## config.mk

```make
export PLATFORM = asap7
export DESIGN_NAME = cpu_run_ctrl
export DESIGN_NICKNAME = d
export VERILOG_FILES = /design/src/rtl/cpu_ctrl_pkg.sv /design/src/rtl/btn_conditioner.sv /design/src/rtl/cpu_run_ctrl.sv
export SDC_FILE = /design/constraint.sdc
export NUM_CORES = 1
export LEC_CHECK = 0
export ABC_AREA = 1
export BUFFER_PORTS_ARGS = -buffer_cell BUFx2_ASAP7_75t_R
export CAP_MARGIN = 20
export CORE_ASPECT_RATIO = 1.25
export CORE_MARGIN = 2
export CORE_UTILIZATION = 55
export CORNER = WC
export DETAILED_ROUTE_END_ITERATION = 10
export GPL_TIMING_DRIVEN = 0
export PLACE_DENSITY = 0.75
export SETUP_SLACK_MARGIN = 15.0
export SYNTH_ARGS = -nofsm -noshare
export SYNTH_HDL_FRONTEND = slang
export SYNTH_SLANG_ARGS = --single-unit
```

## constraint.sdc

```tcl
# times in ps, capacitances in fF
create_clock -name i_clk -period 848 [get_ports i_clk]
set_input_delay 84.8 -clock i_clk [delete_from_list [all_inputs] [get_ports i_clk]]
set_output_delay 84.8 -clock i_clk [all_outputs]
set_load 1 [all_outputs]
```

## src/rtl/cpu_ctrl_pkg.sv

```systemverilog
// cpu_ctrl_pkg
// Shared definitions for the CPU run/step sequencer: state codes and the
// default divider / debounce terminal counts for a 50 MHz board clock.
package cpu_ctrl_pkg;

    typedef enum logic [1:0] {
        ST_HALT = 2'd0,
        ST_RUN  = 2'd1,
        ST_STEP = 2'd2,
        ST_RSVD = 2'd3
    } state_e;

    // 250 ms slow tick at 50 MHz
    localparam int unsigned TICK_MAX_DEF = 32'd12499999;
    // 10 ms debounce at 50 MHz
    localparam int unsigned DEB_MAX_DEF  = 32'd499999;

endpackage

```

## src/rtl/btn_conditioner.sv

```systemverilog
// btn_conditioner
// Turns a raw asynchronous push-button into a one-cycle press pulse.
// Ports:
//   i_clk    system clock, rising edge
//   i_rst_n  asynchronous active-low reset
//   i_btn    raw button level (asynchronous)
//   o_pulse  one-cycle pulse on each accepted press
// Chain: 2-flop synchroniser -> debounce -> registered rising-edge detect.
module btn_conditioner
    import cpu_ctrl_pkg::*;
#(
    parameter int unsigned DEB_MAX = DEB_MAX_DEF
) (
    input  logic i_clk,
    input  logic i_rst_n,
    input  logic i_btn,
    output logic o_pulse
);

    localparam int unsigned     DebW    = (DEB_MAX > 0) ? $clog2(DEB_MAX + 1) : 1;
    localparam logic [DebW-1:0] DebTerm = DebW'(DEB_MAX);

    logic            r_sync1;
    logic            r_sync2;
    logic            r_level;
    logic            r_level_d;
    logic            r_pulse;
    logic [DebW-1:0] r_deb_cnt;

    always_ff @(posedge i_clk or negedge i_rst_n) begin
        if (!i_rst_n) begin
            r_sync1   <= 1'b0;
            r_sync2   <= 1'b0;
            r_level   <= 1'b0;
            r_level_d <= 1'b0;
            r_pulse   <= 1'b0;
            r_deb_cnt <= '0;
        end else begin
            r_sync1 <= i_btn;
            r_sync2 <= r_sync1;
            // Count consecutive cycles of disagreement; the level flips only
            // once DEB_MAX+1 of them have been seen, any agreement restarts.
            if (r_sync2 == r_level) begin
                r_deb_cnt <= '0;
            end else if (r_deb_cnt == DebTerm) begin
                r_level   <= r_sync2;
                r_deb_cnt <= '0;
            end else begin
                r_deb_cnt <= r_deb_cnt + DebW'(1);
            end
            r_level_d <= r_level;
            r_pulse   <= r_level & ~r_level_d;
        end
    end

    assign o_pulse = r_pulse;

endmodule

```

## src/rtl/cpu_run_ctrl.sv

```systemverilog
// cpu_run_ctrl
// Run/step sequencer generating the one-cycle Go enable for the 8-bit CPU.
// Modes: slow tick (divided clock), turbo (every cycle), single step, with an
// instruction-address breakpoint that halts before the matching instruction.
// Ports:
//   i_clk, i_rst_n          clock / asynchronous active-low reset
//   i_turbo                 Turbo switch (asynchronous)
//   i_run_btn, i_step_btn   raw buttons (asynchronous)
//   i_brk_en, i_brk_addr    breakpoint enable and address
//   i_ip                    address of the instruction the next Go executes
//   o_go                    instruction-cycle enable
//   o_halted                high in HALT
//   o_brk_hit               sticky breakpoint-halt flag
//   o_state                 current state code
module cpu_run_ctrl
    import cpu_ctrl_pkg::*;
#(
    parameter int unsigned TICK_MAX  = TICK_MAX_DEF,
    parameter int unsigned DEB_MAX   = DEB_MAX_DEF,
    parameter bit          START_RUN = 1'b1
) (
    input  logic       i_clk,
    input  logic       i_rst_n,
    input  logic       i_turbo,
    input  logic       i_run_btn,
    input  logic       i_step_btn,
    input  logic       i_brk_en,
    input  logic [7:0] i_brk_addr,
    input  logic [7:0] i_ip,
    output logic       o_go,
    output logic       o_halted,
    output logic       o_brk_hit,
    output logic [1:0] o_state
);

    localparam int unsigned     CntW    = (TICK_MAX > 0) ? $clog2(TICK_MAX + 1) : 1;
    localparam logic [CntW-1:0] CntTerm = CntW'(TICK_MAX);
    localparam state_e          StReset = START_RUN ? ST_RUN : ST_HALT;

    logic [CntW-1:0] r_cnt;
    logic            r_turbo1;
    logic            r_turbo_s;
    state_e          r_state;
    logic            r_skip;
    logic            r_brk_hit;

    state_e          w_state_next;
    logic            w_skip_next;
    logic            w_brk_hit_next;
    logic            w_run_p;
    logic            w_step_p;
    logic            w_tick;
    logic            w_brk;
    logic            w_go;

    btn_conditioner #(
        .DEB_MAX (DEB_MAX)
    ) u_run_btn (
        .i_clk   (i_clk),
        .i_rst_n (i_rst_n),
        .i_btn   (i_run_btn),
        .o_pulse (w_run_p)
    );

    btn_conditioner #(
        .DEB_MAX (DEB_MAX)
    ) u_step_btn (
        .i_clk   (i_clk),
        .i_rst_n (i_rst_n),
        .i_btn   (i_step_btn),
        .o_pulse (w_step_p)
    );

    // Free-running divider; deliberately never cleared on mode changes.
    always_ff @(posedge i_clk or negedge i_rst_n) begin
        if (!i_rst_n) begin
            r_cnt     <= '0;
            r_turbo1  <= 1'b0;
            r_turbo_s <= 1'b0;
        end else begin
            r_cnt     <= (r_cnt == CntTerm) ? '0 : r_cnt + CntW'(1);
            r_turbo1  <= i_turbo;
            r_turbo_s <= r_turbo1;
        end
    end

    assign w_tick = (r_cnt == '0) | r_turbo_s;
    // skip lets a resume at the breakpoint address execute that instruction once
    assign w_brk  = i_brk_en & (i_ip == i_brk_addr) & ~r_skip;

    // State register
    always_ff @(posedge i_clk or negedge i_rst_n) begin
        if (!i_rst_n) begin
            r_state   <= StReset;
            r_skip    <= 1'b0;
            r_brk_hit <= 1'b0;
        end else begin
            r_state   <= w_state_next;
            r_skip    <= w_skip_next;
            r_brk_hit <= w_brk_hit_next;
        end
    end

    // Next-state logic
    always_comb begin
        w_state_next   = r_state;
        w_skip_next    = r_skip;
        w_brk_hit_next = r_brk_hit;
        case (r_state)
            ST_HALT: begin
                if (w_run_p) begin
                    w_state_next   = ST_RUN;
                    w_brk_hit_next = 1'b0;
                    w_skip_next    = 1'b1;
                end else if (w_step_p) begin
                    w_state_next   = ST_STEP;
                    w_brk_hit_next = 1'b0;
                end
            end
            ST_RUN: begin
                if (w_run_p) begin
                    w_state_next = ST_HALT;
                end else if (w_brk) begin
                    w_state_next   = ST_HALT;
                    w_brk_hit_next = 1'b1;
                end else if (w_tick) begin
                    w_skip_next = 1'b0;
                end
            end
            ST_STEP: w_state_next = ST_HALT;
            default: w_state_next = ST_HALT;
        endcase
    end

    // Output logic
    always_comb begin
        w_go = 1'b0;
        case (r_state)
            ST_RUN:  w_go = ~w_run_p & ~w_brk & w_tick;
            ST_STEP: w_go = 1'b1;
            default: w_go = 1'b0;
        endcase
    end

    // Reset gates Go combinationally so it drops within the asserting cycle.
    assign o_go      = w_go & i_rst_n;
    assign o_halted  = (r_state == ST_HALT);
    assign o_brk_hit = r_brk_hit;
    assign o_state   = r_state;

endmodule

```

==> Word level (Yosys, flattened, before mapping) <==
Index checks and enable logic that the tools add are counted.
{ "totals": {"register_bits": 78, "inputBits": 22, "wordCells": 80} }
{ "classes": {"add_sub_neg": 3, "reduce_logical": 8, "n_mux": 21, "bitwise_logic": 15, "n_eq_ne": 15} }
{ "ops": {"columns": ["cell", "n"], "rows": [
  ["19-bit 2-to-1 mux", 4],
  ["19-bit by 1-bit adder with 19-bit output (second input constant)", 2],
  ["19-bit equality test (second input constant)", 2],
  ["24-bit by 1-bit adder with 24-bit output (second input constant)", 1],
  ["24-bit equality test (second input constant)", 1],
  ["24-bit zero test", 1],
  ["24-bit 2-to-1 mux", 1],
  ["8-bit equality test", 1],
  ["1-bit 2-to-1 mux", 8],
  ["2-bit 2-to-1 mux", 4],
  ["2-bit inequality test (second input constant)", 4],
  ["1-bit bitwise AND", 7],
  ["1-bit inverter", 7],
  ["1-bit one-hot mux with 2 select lines", 3],
  ["2-bit AND reduction", 3],
  ["5-bit AND reduction", 1],
  ["2-bit one-hot mux with 2 select lines", 1],
  ["4-bit AND reduction", 1],
  ["3-bit by 1-bit inequality test with 1-bit output (second input constant)", 1],
  ["3-bit by 2-bit inequality test with 1-bit output (second input constant)", 1],
  ["1-bit equality test", 2],
  ["2-bit by 1-bit equality test with 1-bit output (second input constant)", 1],
  ["2-bit equality test (second input constant)", 1],
  ["2-bit zero test", 1],
  ["other kinds (3)", 3]
]} }

==> Longest topological paths before layout <==
Gate-level depths: netlist of the first run.
{ "logic_depth": {"depth_word": 8, "depth_mapped": 8, "depth_no_buf": 8} }

==> By module <==
From an unflattened synthesis of the first run, not the netlist that was laid out.
{ "unflattened": {"cells_unflattened": 525, "hier_area_um2": 72.623} }
{ "by_module_without_submodules": {"columns": ["mod", "n_inst", "area_per_inst_um2", "cells_each", "seq_area_each_um2"], "rows": [
  ["btn_conditioner", 2, 20.689, 148, 9.098],
  ["cpu_run_ctrl", 1, 31.245, 229, 11.372]
]} }

==> Worst setup path before layout of the first run <==
No wires, ideal clock.
{ "synth_path": {"path_type": "register to register", "startpoint": "register r_cnt[4]", "endpoint": "register r_cnt[17]", "t_arrival_ps": 362.5, "t_required_ps": 812.7, "path_buffers": 0, "path_stages_with_launch": 9, "slack_ps": 450.2, "cell_sequence": "DFFASRHQNx1 > NOR2x2 > NAND2x1 > NOR2x2 > AND2x2 > INVx2 > NOR2x1 > NAND2x1 > AND3x2"} }
{ "synth_between": {"elab_chain_len": 2} }
{ "synth_rtl": {"columns": ["element", "line", "source"], "rows": [
  ["start, declared", "cpu_run_ctrl.sv:40", "logic [CntW-1:0] r_cnt;"],
  ["start signal, assigned", "cpu_run_ctrl.sv:81", "r_cnt <= (r_cnt == CntTerm) ? '0 : r_cnt + CntW'(1);"],
  ["24-bit by 1-bit adder with 24-bit output or 24-bit equality test (tied branches)", "cpu_run_ctrl.sv:81", null],
  ["24-bit 2-to-1 mux (*)", "cpu_run_ctrl.sv:81", null]
]} }
Every way passes the cells marked *; elsewhere a longest branch is shown, timed or not.
A chain may end at the register's enable or synchronous reset.

==> Worst setup path after layout of the first run <==
{ "layout_path": {"startpoint": "register r_cnt[5]", "endpoint": "output o_go"} }
{ "layout_between": {"elab_chain_len": 5} }
{ "layout_rtl": {"columns": ["element", "line", "source"], "rows": [
  ["24-bit zero test", "cpu_run_ctrl.sv:87", "assign w_tick = (r_cnt == '0) | r_turbo_s;"],
  ["1-bit OR", "cpu_run_ctrl.sv:87", null],
  ["1-bit bitwise AND", "cpu_run_ctrl.sv:139", "ST_RUN: w_go = ~w_run_p & ~w_brk & w_tick;"],
  ["1-bit one-hot mux with 2 select lines", "cpu_run_ctrl.sv:138", "case (r_state)"],
  ["1-bit bitwise AND", "cpu_run_ctrl.sv:146", "assign o_go = w_go & i_rst_n;"],
  ["end, declared", "cpu_run_ctrl.sv:30", "output logic o_go,"]
]} }
No other way between the ends.

==> reports/metrics.yaml, run 1 <==
tightest_slew_ps: 108
r2r_slack_ps: 424
ios: 27
syn_inst: 430
ir_worst_vdd_mv: 0.779
power.leakage_nw: 711
status: "complete, no violations"
place_congestion: 0.532
ant_nets: 0
timing.rr.end: "r_cnt[17]$_DFF_PN0_"
reg2regPathDepth: 8
ys_types: 28
tns_ps: 0
grt_setup_unrepaired: "false"
die_h_um: 16.0
hold_viol: 0
grt-ovfl-total: 0
path_class: "reg -> out"
finalSetupViolCount: 0
syn2layout_area_growth_pct: 16.4
drc: 0
cts_buffer_depth: 2
hp-class: "in -> async"
route.m3.wl_um: 496
m4_length_um: 62
post-cts-setup-buffers: 0
numClockSinks: 78
cp-end-kind: "output pin"
grt_pass1_vias: 3760
drv_slew: 0
num_rows: 43
period_needed_ps: 539
grt_pass1_wl_mm: 1.64
drive_above_1_share_pct: 24.2
yosys_warnings: 1
nets: 571
slew-limit-headroom_pct: 66.1
port_buffers: 26
wl_um: 952
start_util_pct: 57.2
dieArea_um2: 217
drt_iter0_markers: 69
synthesis.area_um2: 63.1
tritoncts: "built"
required_ps: 763
power.density_mw_per_mm2: 1650
ys_ff_latch: 78
drt-pass1-iter-count: 3
synth-seq-area-share_pct: 46.8
holdWs_ps: 4.56
drv_cap: 0
grt_max_degree: 32
routedWlPerCell_um: 1.49
r2r-start: "r_cnt[4]$_DFF_PN0_"
m2_length_um: 366
clk_pin_slew_ps: 36
coreArea_um2: 110
clock_skew_ps: 5.80
vias_per_cell: 5.94
cts_inserted_buffers: 9
fin_crit_sh_pct: 63.5
start_kind: "register"
worstPathArrival_ps: 454
power_uw: 121
max_freq_ghz: 1.86
vias: 3799
hpwl_um: 748
path_max_fanout: 3
clkLatencyLatePin_ps: 93
n_antenna_cell: 0
ctsHtreeMaxLevel: 3
grtUsageTotal_pct: 5.61
die_width_um: 13.6
syn_area_per_cell_um2: 0.147
root_buffer: "BUFx4"
==> worst max-delay path by stage <==
stage                        from                  end  slack (ps)  cells past startpoint
6_report       r_cnt[5]$_DFF_PN0_                 o_go         309                      8
5_1_grt        r_cnt[5]$_DFF_PN0_                 o_go         283                      8
4_1_cts        r_cnt[5]$_DFF_PN0_                 o_go         304                      8
3_5_place_dp   r_cnt[5]$_DFF_PN0_                 o_go         412                      8
3_3_place_gp              i_rst_n                 o_go         304                      4
2_1_floorplan  r_cnt[4]$_DFF_PN0_  r_cnt[17]$_DFF_PN0_         450                      8
==> cells in the final DEF, fill, tap and decap left out, drive strengths merged, types with 14 or more instances in the layout <==
| cell type | count |
|---|---|
| DFFASRHQN | 78 |
| TIEHI | 78 |
| INV | 66 |
| AND2 | 27 |
| XOR2 | 14 |
| NOR2 | 51 |
| AND3 | 41 |
| AOI21 | 18 |
| NAND2 | 57 |
| OAI21 | 14 |
| BUF | 46 |
==> metrics by stage <==
stage                     std cells  utilization [%]  instance area, um^2  worst slack [ps]
final                           640             66.6                 73.5               309
after detailed placement        621             64.8                 71.5               412
after global routing            640             66.6                 73.5               283
after global placement          619             64.3                 70.9               304
after floorplan                 507                -                 66.5               450
after CTS                       640             66.6                 73.5               304
==> worst max-delay path, cell delays in order (launching register included) <==
cell	delay (ps)
DFFASRHQNx1	124
NAND2x1	38
NOR2x1	34
AND2x2	40
NAND2x1	20
OAI21x1	19
NAND3x1	34
AOI21x1	19
BUFx2	32
==> synth_stat cells <==
master	count	area, um^2
OAI21x1	14	1.63
AND2x2	27	2.36
NAND2x1	53	4.64
NOR3x1	3	0.481
BUFx2	3	0.219
INVx1	58	2.54
AND3x1	40	3.50
NOR2x2	9	1.31
AND4x1	8	0.816
XNOR2x2	8	1.28
AOI21x1	18	2.10
TIEHIx1	1	0.0437
NOR2x1	42	3.67
DFFASRHQNx1	78	29.6
INVx4	1	0.0875
OA211x2	1	0.117
NAND3x2	5	1.46
OA21x2	8	0.816
XOR2x1	1	0.175
INVx2	3	0.175
NAND2x2	4	0.583
AO21x1	13	1.14
AOI211x1	1	0.175
OR2x2	4	0.350
NAND3x1	8	1.28
AND3x2	1	0.102
OR3x1	5	0.437
XOR2x2	13	2.08
==> metal layers <==
layer / track usage, % / vias up / share of wire [%]
M7: 0 / - / 0
M6: 0 / 0 / 0
M5: 1.96 / 0 / 2.7
M4: 1.53 / 21 / 6.5
M3: 11.6 / 141 / 52
M2: 12.2 / 2122 / 38
M1: - / 1515 / -
==> where the power goes <==
group          leakage [nW]  total (mW)  switching (mW)  internal, mW
Clock                  29.6      0.0551          0.0297        0.0253
Sequential              152      0.0523        0.000935        0.0512
Combinational           530      0.0136         0.00773       0.00531
Total                   711       0.121          0.0384        0.0819
==> flip-flops by register name, indices dropped and copies added, names as in the netlist, 2 cells and up <==
signal,cells
o_state,2
r_cnt,24
u_run_btn.r_deb_cnt,19
u_step_btn.r_deb_cnt,19
==> cell type report <==
type	instances	area, um^2
Fill cell	621	36.9
Multi-Input combinational cell	286	30.5
Sequential cell	78	29.6
Tie cell	78	3.41
Inverter	62	2.80
Timing Repair Buffer	31	2.73
Tap cell	86	2.51
Clock buffer	12	1.40
Clock inverter	4	0.335
Buffer	3	0.219
==> cell families (layout without fill, tap and decap cells) <==
kind of cell / Yosys count / count (layout) / synth area share [%]
AOI/OAI and AO/OA: 55 / 55 / 9.47
xor gates and xnor gates: 22 / 22 / 5.61
buffers and inverters: 65 / 112 / 4.78
DFF: 78 / 78 / 46.8
other: 1 / 78 / 0.0693
and+or+nand+nor: 209 / 209 / 33.2
==> repair_timing <==
action                                 4_1_cts  5_1_grt
endpoints found under the hold margin        3        0
hold buffers                                 3        0
resized for setup                            0        0
No activity file was read; power rests on OpenSTA's default activity.
==> run 2: changes to the inputs <==
--- a/config.mk
+++ b/config.mk
@@ -14,7 +14,7 @@
 export CORNER = WC
 export DETAILED_ROUTE_END_ITERATION = 10
 export GPL_TIMING_DRIVEN = 0
-export PLACE_DENSITY = 0.75
+export PLACE_DENSITY = 0.78
 export SETUP_SLACK_MARGIN = 15.0
 export SYNTH_ARGS = -nofsm -noshare
 export SYNTH_HDL_FRONTEND = slang
==> constraint.sdc (replaced) <==
# times in ps, capacitances in fF
create_clock -name i_clk -period 490 [get_ports i_clk]
set_input_delay 49 -clock i_clk [delete_from_list [all_inputs] [get_ports i_clk]]
set_output_delay 49 -clock i_clk [all_outputs]
set_load 1 [all_outputs]
==> run 2 against run 1 <==
Utilization is 1.9 points higher. Clock power is 81% higher. Combinational power is 78% higher. Die area stayed put. Final cell count is 4.1% higher. Clock skew is 1.2 ps higher. Sequential power is 73% higher. Worst setup slack worse by 280 ps. Worst hold slack better by 3.0 ps. Largest cell class unchanged. Highest routed layer unchanged.
==> reports/metrics.yaml, run 2 (synthesized netlist as in run 1, its figures left out) <==
status: "complete, no violations"
vias_per_cell: 5.89  # -0.72%
grt_pass1_vias: 3809  # +1.3%
path_max_fanout: 3  # unchanged
path_class: "reg -> out"
start_util_pct: 57.2  # unchanged
cp-end-kind: "output pin"
coreArea_um2: 110  # unchanged
cts_buffer_depth: 2  # unchanged
holdWs_ps: 7.59  # +3.03 ps
tritoncts: "built"
r2r_slack_ps: 59  # -364 ps
drt_iter0_markers: 84  # +22%
ctsHtreeMaxLevel: 3  # unchanged
period_needed_ps: 460
nets: 598  # +4.7%
drive_above_1_share_pct: 27.6  # +3.4 points
tns_ps: 0  # unchanged
drv_cap: 0  # unchanged
hold_viol: 0  # unchanged
layout_common_cells: "DFFASRHQNx1 (78), TIEHIx1 (78), INVx1 (58)"
largest_reg_flops: 24  # unchanged
start_kind: "register"
syn2layout_area_growth_pct: 19.7
tightest_slew_ps: 103  # -5.70 ps
n_antenna_cell: 0  # unchanged
largest-register: "r_cnt"
die_h_um: 16.0  # unchanged
reg2regPathDepth: 8  # unchanged
fin_cells: 666  # +4.1%
register_area_um2: 29.6  # unchanged
drt-pass1-iter-count: 2  # -1
clkLatencyLatePin_ps: 93  # about the same
die_width_um: 13.6  # unchanged
max_freq_ghz: 2.17
num_rows: 43  # unchanged
port_buffers: 26  # unchanged
required_ps: 441  # -322 ps
grt_max_degree: 36  # +13%
cts_inserted_buffers: 9  # unchanged
top_regs: "r_cnt x24, u_run_btn.r_deb_cnt x19, u_step_btn.r_deb_cnt x19"
crit_start: "r_cnt[5]$_DFF_PN0_"
hpwl_um: 728  # -2.7%
ir_worst_vdd_mv: 1.42  # +83%
multiInputGateArea_um2: 30.5  # unchanged
power.density_mw_per_mm2: 2830  # +72%
r2r-start: "r_cnt[0]$_DFF_PN0_"
root_buffer: "BUFx4"
grtUsageTotal_pct: 5.62  # +0.013 points
grt-ovfl-total: 0  # unchanged
power.leakage_nw: 756  # +6.2%
vias: 3925  # +3.3%
clk_pin_slew_ps: 37  # about the same
clock_skew_ps: 6.97  # +1.17 ps
power_uw: 214  # +77%
fin_crit_sh_pct: 93.9
postLayoutCoreUtil_pct: 68.5  # +1.9 points
place_congestion: 0.538  # +1.1%
drv_slew: 0  # unchanged
numClockSinks: 78  # unchanged
hp-class: "in -> async"
n_fill_cell: 566  # -8.9%
wl_um: 960  # +0.84%
routedWlPerCell_um: 1.44  # -3.1%
worstPathArrival_ps: 411  # -43 ps
slew-limit-headroom_pct: 67.9  # +1.8 points
ant_nets: 0  # unchanged
drc: 0  # unchanged
dieArea_um2: 217  # unchanged
finalSetupViolCount: 0  # unchanged
grt_setup_unrepaired: "true"
ios: 27  # unchanged
dp_cells: 621  # unchanged
grt_pass1_wl_mm: 1.63  # -0.37%
-- run 2: per-layer routing --
metal	track usage, %	up-vias	wire (um)
M1	-	1568	-
M2	11.2	2189	333
M3	12.4	141	534
M4	1.77	27	64
M5	1.76	0	28
M6	0	0	0
M7	0	-	0
-- run 2: worst paths after layout --
| path | end |
|---|---|
| min in group i_clk | r_turbo1$_DFF_PN0_ |
| worst max-delay path | o_go |
| max in group asynchronous | u_step_btn.r_deb_cnt[13]$_DFF_PN0_ |
| worst min-delay path | u_step_btn.r_deb_cnt[2]$_DFF_PN0_ |
| worst max register to register | r_cnt[17]$_DFF_PN0_ |
| worst min register to register | r_turbo_s$_DFF_PN0_ |
-- run 2: final cells by class --
cell class / count / share of cell area [%]
Inverter: 62 / 3.70
Clock buffer: 12 / 2.02
Sequential cell: 78 / 39.1
Tap cell: 86 / 3.32
Tie cell: 78 / 4.51
Buffer: 3 / 0.309
Clock inverter: 3 / 0.386
Multi-Input combinational cell: 286 / 40.4
Timing Repair Buffer: 58 / 6.29
-- run 2: what timing repair did --
item                                   4_1_cts  5_1_grt
gates resized for setup                      1        0
hold buffers                                 9        2
setup buffers                               11        8
endpoints found under the hold margin       15        2
pin swaps                                    1        3
setup endpoints to repair                    1        1
-- run 2: worst max-delay path: stages (launching register included) --
cell and delay (ps):
DFFASRHQNx1 103, NAND2x1 32, NOR2x1 29, AND2x2 37, NAND2x1 21, OAI21x1 19
NAND3x1 26, AOI21x1 19, BUFx2 33
-- run 2: metrics by stage --
stage	area [um^2]	setup WS, ps
finish	75.6	30.1
global route	75.6	7.77
CTS	74.9	15.8
detailed placement	71.6	61.1
global placement	70.9	16.5
floorplan	66.5	92.2
-- run 2: where the power goes --
group	leakage, nW	internal [mW]	switching [mW]
Combinational	571	0.00998	0.0136
Sequential	152	0.0887	0.00164
Clock	32.5	0.0488	0.0509
Total	756	0.147	0.0662
==> run 3: changes to the inputs <==
--- a/config.mk
+++ b/config.mk
@@ -10,11 +10,11 @@
 export CAP_MARGIN = 20
 export CORE_ASPECT_RATIO = 1.25
 export CORE_MARGIN = 2
-export CORE_UTILIZATION = 55
+export CORE_UTILIZATION = 61
 export CORNER = WC
 export DETAILED_ROUTE_END_ITERATION = 10
 export GPL_TIMING_DRIVEN = 0
-export PLACE_DENSITY = 0.78
+export PLACE_DENSITY = 0.82
 export SETUP_SLACK_MARGIN = 15.0
 export SYNTH_ARGS = -nofsm -noshare
 export SYNTH_HDL_FRONTEND = slang
==> constraint.sdc (replaced) <==
# times in ps, capacitances in fF
create_clock -name i_clk -period 521 [get_ports i_clk]
set_input_delay 52.1 -clock i_clk [delete_from_list [all_inputs] [get_ports i_clk]]
set_output_delay 52.1 -clock i_clk [all_outputs]
set_load 1 [all_outputs]
==> run 3 against run 2 <==
Critical path depth did not move. Final cell count fell by 3.2%. Critical path type unchanged. Non-clock buffer count fell by 17. Largest cell class unchanged. Sequential power fell by 5.9%. Register-to-register slack improved by 33 ps. Clock skew fell by 0.73 ps. Power fell by 7.6%. Largest power group unchanged.
==> reports/metrics.yaml, run 3 (synthesized netlist as in run 1, its figures left out) <==
clock_skew_ps: 6.24  # -0.727 ps
layout_common_cells: "DFFASRHQNx1 (78), TIEHIx1 (78), INVx1 (58)"
tightest_slew_ps: 105  # +2.61 ps
coreArea_um2: 99.8  # -9.5%
cp_num_buf_inv: 1  # unchanged
finalSetupViolCount: 0  # unchanged
r2r_slack_ps: 92  # +33 ps
m2_length_um: 352  # +5.7%
drive_above_1_share_pct: 25.4  # -2.2 points
numClockSinks: 78  # unchanged
vias: 3916  # -0.23%
clkLatencyLatePin_ps: 91  # -2 ps
num_rows: 41  # -4.7%
die_width_um: 13.1  # -3.6%
fin_crit_sh_pct: 92.5
grtUsageTotal_pct: 6.21  # +0.59 points
path_max_fanout: 3  # unchanged
drt-pass1-iter-count: 4  # +2
ant_nets: 0  # unchanged
ctsHtreeMaxLevel: 3  # unchanged
power_frac_comb_pct: 11.4  # about the same
clk_pin_slew_ps: 35  # -2 ps
slowest_delay_ps: 111  # +8 ps
seq_power_share_pct: 43.0  # +0.8 points
grt_max_degree: 41  # +14%
period_needed_ps: 482
drt_iter0_markers: 84  # unchanged
path_common_cell: "NAND2x1"
n_antenna_cell: 0  # unchanged
path_class: "reg -> out"
drc: 0  # unchanged
port_buffers: 26  # unchanged
m4_length_um: 60  # -6.3%
root_buffer: "BUFx4"
tritoncts: "built"
max_freq_ghz: 2.07
slowest_stage: "DFFASRHQNx1"
postLayoutCoreUtil_pct: 74.3  # +5.8 points
top_regs: "r_cnt x24, u_run_btn.r_deb_cnt x19, u_step_btn.r_deb_cnt x19"
grt_setup_unrepaired: "false"
hpwl_um: 744  # +2.2%
power.density_mw_per_mm2: 2670  # -5.8%
cts_buffer_depth: 2  # unchanged
largest_reg_flops: 24  # unchanged
grt_pass1_wl_mm: 1.66  # +1.5%
syn2layout_area_growth_pct: 17.5
largest-register: "r_cnt"
ir_worst_vdd_mv: 1.36  # -4.8%
start_kind: "register"
drv_slew: 0  # unchanged
p_sw_share_pct: 30.3  # -0.58 points
dpl_cell_area_um2: 71.5  # -0.16%
cts_inserted_buffers: 9  # unchanged
worstPathCellList: "NAND2x1 > NOR2x1 > AND2x2 > NAND2x1 > OAI21x1 > NAND3x1 > AOI21x1 > BUFx2"
wl_um: 972  # +1.3%
vias_per_cell: 6.07  # +3.0%
slew-limit-headroom_pct: 67.1  # -0.82 points
place_congestion: 0.573  # +6.5%
hold_viol: 0  # unchanged
cp_top_family: "simple AND/OR/NAND/NOR gates"
hp-class: "in -> reg"
power.leakage_nw: 728  # -3.7%
grt_pass1_vias: 3837  # +0.74%
p_sw_uw: 60.0  # -9.3%
cp-end-kind: "output pin"
p_int_uw: 137  # -6.9%
tns_ps: 0  # unchanged
worstPathArrival_ps: 430  # +19 ps
drv_cap: 0  # unchanged
route.m3.wl_um: 531  # -0.56%
ios: 27  # unchanged
final_area_um2: 74.2  # -1.9%
required_ps: 469  # +28 ps
die_h_um: 15.4  # -3.8%
n_fill_cell: 530  # -6.4%
dieArea_um2: 201  # -7.2%
clkPwrFrac_pct: 45.6  # -0.9 points
start_util_pct: 63.3  # +6.0 points
routedWlPerCell_um: 1.51  # +4.5%
nets: 581  # -2.8%
grt-ovfl-total: 0  # unchanged
status: "complete, no violations"
run 3: cell count changes in the layout (fill, tap and decap cells not counted), sizes merged:
cell,before,now
BUF,73,57
INV,65,64
run 3: layout make-up:
class,count,area (um^2),area share [%]
well taps,82,2.39,3.22
clock inverters,2,0.160,0.216
multi-input cells,286,30.5,41.1
clock buffers,13,1.57,2.12
inverters,62,2.80,3.77
tie cells,78,3.41,4.60
repair buffers,41,3.51,4.74
flip-flops and latches,78,29.6,39.9
plain buffers,3,0.233,0.315
run 3: tightest hold or removal path: cells and delay by family:
family	cells	cell delay, ps
buf+inv	3	76
run 3: what timing repair did:
| action | CTS | global route |
|---|---|---|
| setup buffers | 1 | 4 |
| gates cloned | 0 | 0 |
| endpoints found under the hold margin | 17 | 0 |
| pin swaps | 0 | 0 |
| hold buffers | 8 | 0 |
| resized for setup | 0 | 1 |
| setup endpoints to repair | 1 | 1 |
run 3: per-stage QoR:
step / std cells / hold WS [ps] / power (mW) / setup WS [ps]
final: 645 / 9.44 / 0.198 / 39.0
after global routing: 645 / 3.21 / 0.205 / 18.7
after CTS: 641 / 6.51 / 0.199 / 22.8
after detailed placement: 617 / 59.0 / 0.109 / 95.5
after global placement: 615 / 58.8 / 0.108 / 41.3
after floorplan: 507 / 9.26 / 0.101 / 123
run 3: power groups by stage:
| stage | registers, mW | logic, mW | clock network (mW) |
|---|---|---|---|
| after floorplan | 0.0875 | 0.0137 | 0 |
| after global placement | 0.0877 | 0.0200 | 0 |
| after detailed placement | 0.0877 | 0.0216 | 0 |
| after CTS | 0.0852 | 0.0225 | 0.0918 |
| after global routing | 0.0852 | 0.0240 | 0.0959 |
| final | 0.0852 | 0.0225 | 0.0903 |
run 3: metal layers:
metal	vias to the layer above	share of wire, %	track usage (%)
M1	1535	-	-
M2	2206	36	12.4
M3	149	55	13.9
M4	26	6.2	1.61
M5	0	2.9	2.20
M6	0	0	0
M7	-	0	0
run 3: worst paths after layout:
check | to | cells after the start | start
worst max-delay path | o_go | 8 | r_cnt[9]$_DFF_PN0_
worst max register to register | r_cnt[17]$_DFF_PN0_ | 8 | r_cnt[0]$_DFF_PN0_
worst min-delay path | u_run_btn.r_sync1$_DFF_PN0_ | 3 | i_run_btn
max in group asynchronous | o_state[0]$_DFFE_PN1P_ | 3 | i_rst_n
worst min register to register | u_run_btn.r_sync2$_DFF_PN0_ | 1 | u_run_btn.r_sync1$_DFF_PN0_
min in group asynchronous | u_step_btn.r_deb_cnt[0]$_DFF_PN0_ | 3 | i_rst_n
